**src/rtl/tx_lane_scheduler.sv**
```systemverilog
// tx_lane_scheduler: shares one lane serializer between two packet sources.
// Sends TRAIN_LEN COM (0xBC) bytes after reset, then grants the lane per packet
// round-robin, inserts one COM byte between packets and aborts stalled packets.
// Optional feature macro: TX_SCHED_STATS_EN (packet/abort statistics counters).
module tx_lane_scheduler #(
  parameter int unsigned TRAIN_LEN = 4,
  parameter int unsigned MAX_STALL = 8
) (
  input  logic       clock4,
  input  logic       reset_L,
  input  logic       valid0,
  input  logic       valid1,
  input  logic [7:0] data0,
  input  logic [7:0] data1,
  input  logic       last0,
  input  logic       last1,
  output logic       ready0,
  output logic       ready1,
  output logic [7:0] data_out,
  output logic       valid_out,
  output logic       abort_out,
  output logic       train_done
`ifdef TX_SCHED_STATS_EN
  ,
  output logic [15:0] pkt_count0,
  output logic [15:0] pkt_count1,
  output logic [7:0]  abort_count
`endif
);

  localparam logic [7:0] COM        = 8'hBC;
  localparam logic [7:0] TRAIN_LAST = 8'(TRAIN_LEN - 1);
  localparam logic [7:0] STALL_LAST = 8'(MAX_STALL - 1);

  typedef enum logic [1:0] {TRAIN, IDLE, SEND, GAP} state_t;

  state_t     state, state_nx;
  logic [7:0] train_cnt, train_cnt_nx;
  logic [7:0] stall_cnt, stall_cnt_nx;
  logic       grant, grant_nx;
  logic       last_grant, last_grant_nx;
  logic [7:0] data_nx;
  logic       valid_nx, abort_nx, train_done_nx;
  logic       sel_valid, sel_last;
  logic [7:0] sel_data;

  assign ready0    = (state == SEND) && !grant;
  assign ready1    = (state == SEND) && grant;
  assign sel_valid = grant ? valid1 : valid0;
  assign sel_data  = grant ? data1  : data0;
  assign sel_last  = grant ? last1  : last0;

  // Next-state and next-output decode; outputs are registered one cycle later.
  always_comb begin
    state_nx      = state;
    train_cnt_nx  = train_cnt;
    stall_cnt_nx  = stall_cnt;
    grant_nx      = grant;
    last_grant_nx = last_grant;
    data_nx       = COM;
    valid_nx      = 1'b0;
    abort_nx      = 1'b0;
    train_done_nx = train_done;
    case (state)
      TRAIN: begin
        if (train_cnt == TRAIN_LAST) begin
          state_nx      = IDLE;
          train_cnt_nx  = '0;
          train_done_nx = 1'b1;
        end else begin
          train_cnt_nx = train_cnt + 8'd1;
        end
      end
      IDLE: begin
        if (valid0 || valid1) begin
          grant_nx      = (valid0 && valid1) ? !last_grant : valid1;
          last_grant_nx = grant_nx;
          state_nx      = SEND;
        end
      end
      SEND: begin
        if (sel_valid) begin
          data_nx      = sel_data;
          valid_nx     = 1'b1;
          stall_cnt_nx = '0;
          if (sel_last) state_nx = GAP;
        end else if (stall_cnt == STALL_LAST) begin
          abort_nx     = 1'b1;
          stall_cnt_nx = '0;
          state_nx     = GAP;
        end else begin
          stall_cnt_nx = stall_cnt + 8'd1;
        end
      end
      GAP:     state_nx = IDLE;
      default: state_nx = TRAIN;
    endcase
  end

  // State and registered outputs with synchronous active-low reset.
  always_ff @(posedge clock4) begin
    if (!reset_L) begin
      state      <= TRAIN;
      train_cnt  <= '0;
      stall_cnt  <= '0;
      grant      <= 1'b0;
      last_grant <= 1'b1;
      data_out   <= COM;
      valid_out  <= 1'b0;
      abort_out  <= 1'b0;
      train_done <= 1'b0;
    end else begin
      state      <= state_nx;
      train_cnt  <= train_cnt_nx;
      stall_cnt  <= stall_cnt_nx;
      grant      <= grant_nx;
      last_grant <= last_grant_nx;
      data_out   <= data_nx;
      valid_out  <= valid_nx;
      abort_out  <= abort_nx;
      train_done <= train_done_nx;
    end
  end

`ifdef TX_SCHED_STATS_EN
  logic pkt_end0, pkt_end1;

  // A packet completes when its last byte is accepted.
  always_comb begin
    pkt_end0 = ready0 && valid0 && last0;
    pkt_end1 = ready1 && valid1 && last1;
  end

  // Wrapping statistics counters.
  always_ff @(posedge clock4) begin
    if (!reset_L) begin
      pkt_count0  <= '0;
      pkt_count1  <= '0;
      abort_count <= '0;
    end else begin
      if (pkt_end0) pkt_count0 <= pkt_count0 + 16'd1;
      if (pkt_end1) pkt_count1 <= pkt_count1 + 16'd1;
      if (abort_nx && (state == SEND)) abort_count <= abort_count + 8'd1;
    end
  end
`endif

endmodule

```
**config.mk**
```make
export PLATFORM = ihp-sg13g2
export DESIGN_NAME = tx_lane_scheduler
export DESIGN_NICKNAME = d
export VERILOG_FILES = /design/src/rtl/tx_lane_scheduler.sv
export SDC_FILE = /design/constraint.sdc
export NUM_CORES = 1
export LEC_CHECK = 0
export BUFFER_PORTS_ARGS = -buffer_cell sg13g2_buf_2
export CORE_MARGIN = 17
export CORE_UTILIZATION = 50
export CTS_BUF_LIST = sg13g2_buf_8
export DETAILED_ROUTE_END_ITERATION = 10
export GPL_ROUTABILITY_DRIVEN = 0
export PLACE_DENSITY_LB_ADDON = 0.3
export SETUP_SLACK_MARGIN = 0.15
export SKIP_CTS_REPAIR_TIMING = 1
export SLEW_MARGIN = 10
export SYNTH_ARGS = -nofsm -noshare
export SYNTH_HDL_FRONTEND = slang
export SYNTH_SLANG_ARGS = --single-unit
```
**constraint.sdc**
```tcl
create_clock -name clock4 -period 0.8 [get_ports clock4]
set_input_delay 0.04 -clock clock4 [delete_from_list [all_inputs] [get_ports clock4]]
set_output_delay 0.04 -clock clock4 [all_outputs]
set_load 0.01 [all_outputs]
```
[Word level (Yosys, flattened, before mapping)]
Index checks and enable logic that the tools add are counted.
Cells by class
  mux-type cells: 15
  $add $sub $neg: 2
  reduce and logical (&&, ||, !) cells: 13
  bitwise operators: 2
  eq/ne operators: 9
Operators by type and width (count)
  8-bit two-way mux: 4
  8-bit by 1-bit adder with 8-bit output, second input constant: 2
  2-bit two-way mux: 5
  8-bit by 2-bit equality test with 1-bit output, second input constant: 1
  8-bit by 3-bit equality test with 1-bit output, second input constant: 1
  2-bit case mux with 4 select lines: 1
  2-bit AND reduction: 3
  1-bit two-way mux: 5
  2-bit equality test, second input constant: 2
  2-bit != test, second input constant: 2
  4-bit AND reduction: 1
  1-bit logical AND: 3
  3-bit by 2-bit != test with 1-bit output, second input constant: 1
  3-bit != test, second input constant: 1
  3-bit AND reduction: 1
  3-bit OR reduction: 1
  2-bit by 1-bit equality test with 1-bit output, second input constant: 1
  1-bit logical NOT: 2
  2-bit logical NOT: 1
  1-bit inverter: 2
  1-bit logical OR: 1
Storage, ports and cells
  input bits: 22
  output and inout bits: 13
  logic and storage cells: 50
  flip-flop bits (word level): 31

[Longest topological paths before layout]
Gate-level depths: netlist of run 1.
  depth after elaboration: 4
  gate-level depth with buffers: 6
  mapped depth without buffers: 4

[Least setup slack after synthesis of run 1]
Ideal clock, no wire load.
  kind: reg-to-reg
  start: reg stall_cnt[2]
  end: reg state[0]
  data required time: 0.665 ns
  arrival time: 0.706 ns
  library setup time: 0.135 ns
  period minus slack after synthesis: 0.840 ns
  buffers on the path: 0
  cell stages (with the launch flop): 5
  path slack: -0.040 ns
  path through: dfrbpq_1 -> nor2b_2 -> nand4_1 -> and2_1 -> nor4_2
On the way
  cells in the longest elaborated chain, start to end: 3
Ends and longest elaborated chain
  from (decl): line 39  | logic [7:0] stall_cnt, stall_cnt_nx;
  from (signal assigned): line 115  | stall_cnt <= stall_cnt_nx;
  8-bit by 3-bit equality test with 1-bit output: line 87  | end else if (stall_cnt == STALL_LAST) begin
  3-bit by 2-bit != test with 1-bit output (no source line)
  4-bit AND reduction (no source line)
  to (signal assigned): line 113  | state <= state_nx;
  to (decl): line 37  | state_t state, state_nx;
No other way between the ends.
A chain may end at the register's enable or synchronous reset.

[Worst setup path after layout of run 1]
  start: reg state[0]
  end: reg data_out[6]
On the way
  cells in the longest elaborated chain, start to end: 2
Ends and longest elaborated chain
  2-bit equality test: line 64  | case (state)
  3-bit AND reduction (no source line)
  to (signal assigned): line 118  | data_out <= data_nx;
  to (decl): line 19  | output logic [7:0] data_out,
No other way between the ends.

==> results.json, run 1 <==
{
  "status": "complete, but fails checks",
  "violations": "setup timing",
  "drt-initial-drc-count": 106,
  "critical_path_buf_inv_count": 2,
  "yosysUniqueCellTypes": 32,
  "totalWireLength_mm": 5.39,
  "synth_seq_area_share_pct": 53.9,
  "slew_headroom_pct": 93.5,
  "wl_metal2_mm": 3.12,
  "p_int_mw": 3.58,
  "finalClockSkew_ns": 0.00475,
  "wl_metal3_mm": 2.16,
  "worst_slack_ns": -0.118,
  "grtUsageTotal_pct": 6.44,
  "worstPathMaxFanout": 5,
  "drv_cap": 0,
  "max_freq_ghz": 1.09,
  "vias": 1379,
  "cts_sinks": 31,
  "cts_buffers": 9,
  "clk_pin_slew_ns": 0.03,
  "clock_path_buffers": 2,
  "clock_power_share_pct": 28.6,
  "period_needed_ns": 0.918,
  "combinationalPowerShare_pct": 19.5,
  "post-place-ws_ns": -0.0606,
  "tritoncts": "done",
  "drv_fanout": 0,
  "synth_cells": 159,
  "cts_root_buf": "buf_8",
  "seqPwrFrac_pct": 51.9,
  "fp.dieH_um": 109,
  "firstDrtPassIters": 4,
  "slowest_stage": "dfrbpq_2",
  "die_x_um": 109,
  "cp_top_family": "simple AND/OR/NAND/NOR gates",
  "syn2layout_area_growth_pct": 42.7,
  "hold_slack_ns": 0.0797,
  "critPathArrivalTime_ns": 0.97,
  "antennaDiodeCount": 0,
  "hp-class": "input pin to flip-flop",
  "rsz0062_at_grt": "true",
  "p_sw_uw": 936,
  "grt_util_metal2_pct": 18.2,
  "end_kind": "flip-flop",
  "grt_pass1_wl_mm": 8.23,
  "worstSkewPairLatency_ns": 0.17,
  "ioPinCount": 35,
  "drc": 0,
  "setup_viol_count_final": 25,
  "required_ns": 0.85,
  "syn_area_um2": 2820,
  "wl_metal4_um": 94,
  "use_metal4_pct": 0,
  "avgSynthCellArea_um2": 17.7,
  "final_cells": 274,
  "use_metal3_pct": 8.88,
  "p_leak_nw": 108,
  "final_nets": 292,
  "vias_per_cell": 5.03,
  "worst_slew_pin_slew_ns": 0.164,
  "p_per_area_nw_per_um2": 1120,
  "worstSetupPathType": "flip-flop to flip-flop",
  "port_buffers": 34,
  "layout-drive-gt1-share_pct": 33.9,
  "ir_drop_v": 0.00765,
  "crit_path_cell_trace": "nand2b_2 > buf_4 > a21oi_2 > and2_2 > buf_1 > and2_1",
  "dp_cells": 249,
  "overflow": 0,
  "grt_max_degree": 9,
  "core_um2": 5340,
  "place_hpwl_mm": 4.10,
  "n_fill_cell": 250,
  "yosysWarnings": 1,
  "taps": 0,
  "hold_violations": 0,
  "cts_max_level": 3,
  "startpoint_type": "flip-flop",
  "rows": 19,
  "fin_setup_tns_ns": -1.80,
  "wl_per_cell_um": 19.7,
  "dieArea_um2": 11900,
  "busiest_layer": "Metal2",
  "antenna_found_initial": 0,
  "ant_nets": 0,
  "critPathMaxStageDelay_ns": 0.19,
  "p_sw_share_pct": 20.7,
  "period_share_pct": 115,
  "initial_utilization_pct": 52.7,
  "grt_pass1_vias": 1307,
  "synth_seq_cells": 31,
  "finalMaxSlewViolations": 0
}
-- final cells by class --
type | count | area [um^2] | area share (%)
Clock buffer | 9 | 212 | 5.28
Clock inverter | 6 | 32.7 | 0.812
Inverter | 2 | 10.9 | 0.271
Multi-Input combinational cell | 120 | 1290 | 32.0
Sequential cell | 31 | 1540 | 38.4
Tie cell | 31 | 225 | 5.60
Timing Repair Buffer | 75 | 709 | 17.6
-- state kept, by name (all words and copies together) (netlist names) --
| name | count |
|---|---|
| data_out | 8 |
| stall_cnt | 8 |
| train_cnt | 8 |
| state | 2 |
| abort_out | 1 |
| grant | 1 |
| last_grant | 1 |
| train_done | 1 |
| valid_out | 1 |
-- Yosys cell counts --
cell      number  area (um^2)
and4_1         1         14.5
nor4_1         2         21.8
nor3_1         3         27.2
nand4_1        5         54.4
nor2_1        19          138
mux2_1         3         54.4
buf_8          2         47.2
a21oi_1        6         54.4
xor2_1         7          102
and3_1         1         12.7
and2_2         1         10.9
nand2b_1       6         54.4
nand3_1        7         63.5
nor4_2         2         43.5
xnor2_1        5         72.6
nor2b_1        2         18.1
nand2_1       19          138
and2_1        10         90.7
buf_2          1         9.07
dfrbpq_1      31         1520
nor2_2         1         10.9
nor2b_2        2         25.4
or2_1          4         36.3
a22oi_1        1         10.8
buf_1          2         14.5
inv_1          2         10.9
nand2b_2       3         43.5
a21oi_2        1         14.5
tiehi          1         7.26
mux2_2         1         20.0
or4_1          1         14.5
o21ai_1        7         63.5
-- worst paths after layout --
check | startpoint | end | slack [ns] | depth (start not counted)
max | state[0] | data_out[6] | -0.12 | 6
min | data0[3] | data_out[3] | 0.08 | 3
max reg2reg | state[0] | data_out[6] | -0.12 | 6
min reg2reg | train_done | train_done | 0.29 | 2
-- power by group through the flow --
stage / clock network [mW] / registers [mW] / logic (mW)
finish: 1.29 / 2.34 / 0.880
CTS: 1.32 / 2.33 / 0.740
detailed placement: 0 / 2.35 / 0.732
floorplan: 0 / 2.35 / 0.440
global placement: 0 / 2.34 / 0.707
global route: 1.39 / 2.36 / 0.956
-- cell families after synthesis --
kind of cell	share of synthesized area, %
AND/OR/NAND/NOR	29.0
flip-flops	53.9
AO/OA/AOI/OAI	5.09
XOR/XNOR	6.18
buffers and inverters	2.90
multiplexers	2.64
other	0.258
-- worst register-to-register path: stages, from the launching register on --
cell and delay (ns):
dfrbpq_2 0.19, nand2b_2 0.13, buf_4 0.09, a21oi_2 0.06, and2_2 0.16, buf_1 0.09
and2_1 0.07
-- per-stage QoR --
step / util [%] / total power [mW] / area [um^2]
floorplan: - / 2.79 / 3060
global placement: 67.1 / 3.05 / 3580
detailed placement: 67.1 / 3.08 / 3580
CTS: 71.6 / 4.39 / 3830
global route: 75.2 / 4.71 / 4020
finish: 75.2 / 4.52 / 4020
-- placed cells by master (no fill, tap or decap), drive strengths merged, types with 5 or more instances in the layout --
master	instances
buf	84
tiehi	31
dfrbpq	31
nor2	20
nand2	19
and2	11
nand2b	9
inv	8
xor2	7
nand3	7
o21ai	7
a21oi	7
nand4	5
xnor2	5
-- metal layers --
| metal | vias up | part of all wire [%] |
|---|---|---|
| Metal3 | 26 | 40 |
| Metal2 | 599 | 58 |
| Metal5 | - | 0.28 |
| Metal1 | 752 | - |
| Metal4 | 2 | 1.7 |
Power figures use the tool's default switching activity.
==> inputs of run 2 (changes only) <==
--- a/config.mk
+++ b/config.mk
@@ -12,5 +12,5 @@
 export DETAILED_ROUTE_END_ITERATION = 10
 export GPL_ROUTABILITY_DRIVEN = 0
-export PLACE_DENSITY_LB_ADDON = 0.3
+export PLACE_DENSITY_LB_ADDON = 0.05
 export SETUP_SLACK_MARGIN = 0.15
 export SKIP_CTS_REPAIR_TIMING = 1
==> constraint.sdc (replaced) <==
create_clock -name clock4 -period 0.8 [get_ports clock4]
set_input_delay 0.04 -clock clock4 [delete_from_list [all_inputs] [get_ports clock4]]
set_output_delay 0.04 -clock clock4 [all_outputs]
set_load 0.02 [all_outputs]
==> results.json, run 2 (synthesized netlist as in run 1, its figures left out) <==
{
  "fp.dieH_um": 109,
  "ioPinCount": 35,
  "grt_max_degree": 9,
  "cp_top_family": "simple AND/OR/NAND/NOR gates",
  "dieArea_um2": 11900,
  "period_share_pct": 107,
  "p_per_area_nw_per_um2": 1150,
  "die_x_um": 109,
  "worst_slack_ns": -0.0594,
  "port_buffers": 34,
  "setup_viol_count_final": 23,
  "antennaDiodeCount": 0,
  "crit_path_cell_trace": "nand2b_2 > buf_2 > nor2_1 > buf_2",
  "rsz0062_at_grt": "true",
  "slowest_stage": "dfrbpq_2",
  "overflow": 0,
  "wl_per_cell_um": 19.4,
  "worstSetupPathType": "flip-flop to output port",
  "place_hpwl_mm": 4.02,
  "drv_cap": 0,
  "grtUsageTotal_pct": 6.15,
  "antenna_found_initial": 0,
  "final_nets": 283,
  "worst_slew_pin_slew_ns": 0.183,
  "cpMostUsedCell": "buf_2",
  "clk_pin_slew_ns": 0.03,
  "max_freq_ghz": 1.16,
  "layout-drive-gt1-share_pct": 35.0,
  "finalMaxSlewViolations": 0,
  "end_kind": "output port",
  "totalWireLength_mm": 5.15,
  "cts_max_level": 3,
  "vias": 1327,
  "final_common_cell": "buf_2",
  "violations": "setup timing",
  "grt_pass1_wl_mm": 8.03,
  "tritoncts": "done",
  "cts_root_buf": "buf_8",
  "critPathMaxStageDelay_ns": 0.19,
  "required_ns": 0.76,
  "core_um2": 5340,
  "vias_per_cell": 4.99,
  "fin_setup_tns_ns": -0.681,
  "hp-class": "input pin to flip-flop",
  "cts_buffers": 9,
  "initial_utilization_pct": 52.7,
  "clock_path_buffers": 2,
  "cts_sinks": 31,
  "syn2layout_area_growth_pct": 38.6,
  "finalClockSkew_ns": 0.00326,
  "final_cell_mix": "buf_2, tiehi, buf_1, dfrbpq_1, nor2_1",
  "n_fill_cell": 251,
  "p_leak_nw": 113,
  "startpoint_type": "flip-flop",
  "power_mw": 4.49,
  "drt-initial-drc-count": 55,
  "grt_pass1_vias": 1376,
  "reg_top3": "data_out: 8 flops, stall_cnt: 8 flops, train_cnt: 8 flops",
  "critical_path_buf_inv_count": 2,
  "slew_headroom_pct": 92.7,
  "ant_nets": 0,
  "taps": 0,
  "drv_fanout": 0,
  "worstSkewPairLatency_ns": 0.17,
  "dp_cells": 245,
  "ir_drop_v": 0.00952,
  "critPathArrivalTime_ns": 0.82,
  "status": "complete, but fails checks",
  "firstDrtPassIters": 4,
  "worstPathMaxFanout": 7,
  "final_cells": 266,
  "drc": 0,
  "period_needed_ns": 0.859,
  "hold_violations": 0,
  "rows": 19
}
run 2: changes by cell type in the layout (fill, tap and decap cells not counted), moves of 3 or more:
cell | before | now
buf_1 | 30 | 23
buf_2 | 38 | 41
dfrbpq_1 | 18 | 21
buf_8 | 14 | 10
nand2_2 | 5 | 10
dfrbpq_2 | 13 | 10
nand2_1 | 14 | 9
run 2: final cells by class:
class / instances / area [um^2] / area share (%)
Clock buffer: 9 / 212 / 5.44
Clock inverter: 7 / 38.1 / 0.976
Inverter: 2 / 10.9 / 0.279
Multi-Input combinational cell: 120 / 1300 / 33.4
Sequential cell: 31 / 1540 / 39.4
Tie cell: 31 / 225 / 5.76
Timing Repair Buffer: 66 / 577 / 14.8
run 2: per-stage QoR:
step                      hold WS, ns  worst slack, ns  utilization, %  cell area (um^2)
after global placement          0.228          -0.0357            65.8              3520
after floorplan                 0.104         -0.00441               -              3060
after global routing           0.0813           -0.111            73.1              3900
after detailed placement        0.237          -0.0649            65.8              3520
final                          0.0759          -0.0594            73.1              3900
after CTS                      0.0589           -0.118            70.5              3770
run 2: worst paths after layout:
kind / startpoint / endpoint / slack [ns] / cells past startpoint
max reg2reg: stall_cnt[3] / stall_cnt[7] / -0.06 / 4
min: reset_L / last_grant / 0.08 / 2
max: state[0] / ready0 / -0.06 / 4
min reg2reg: train_done / train_done / 0.29 / 2
run 2: layer usage:
layer,vias to the layer above,wire [um],GRT usage [%]
Metal5,-,0,0
Metal3,18,2220,9.57
Metal2,575,2860,15.9
Metal1,734,-,-
Metal4,0,77,0
run 2: where the power goes:
group          switching (mW)  internal [mW]
clock network           0.465          0.850
logic                   0.416          0.404
registers              0.0812           2.27
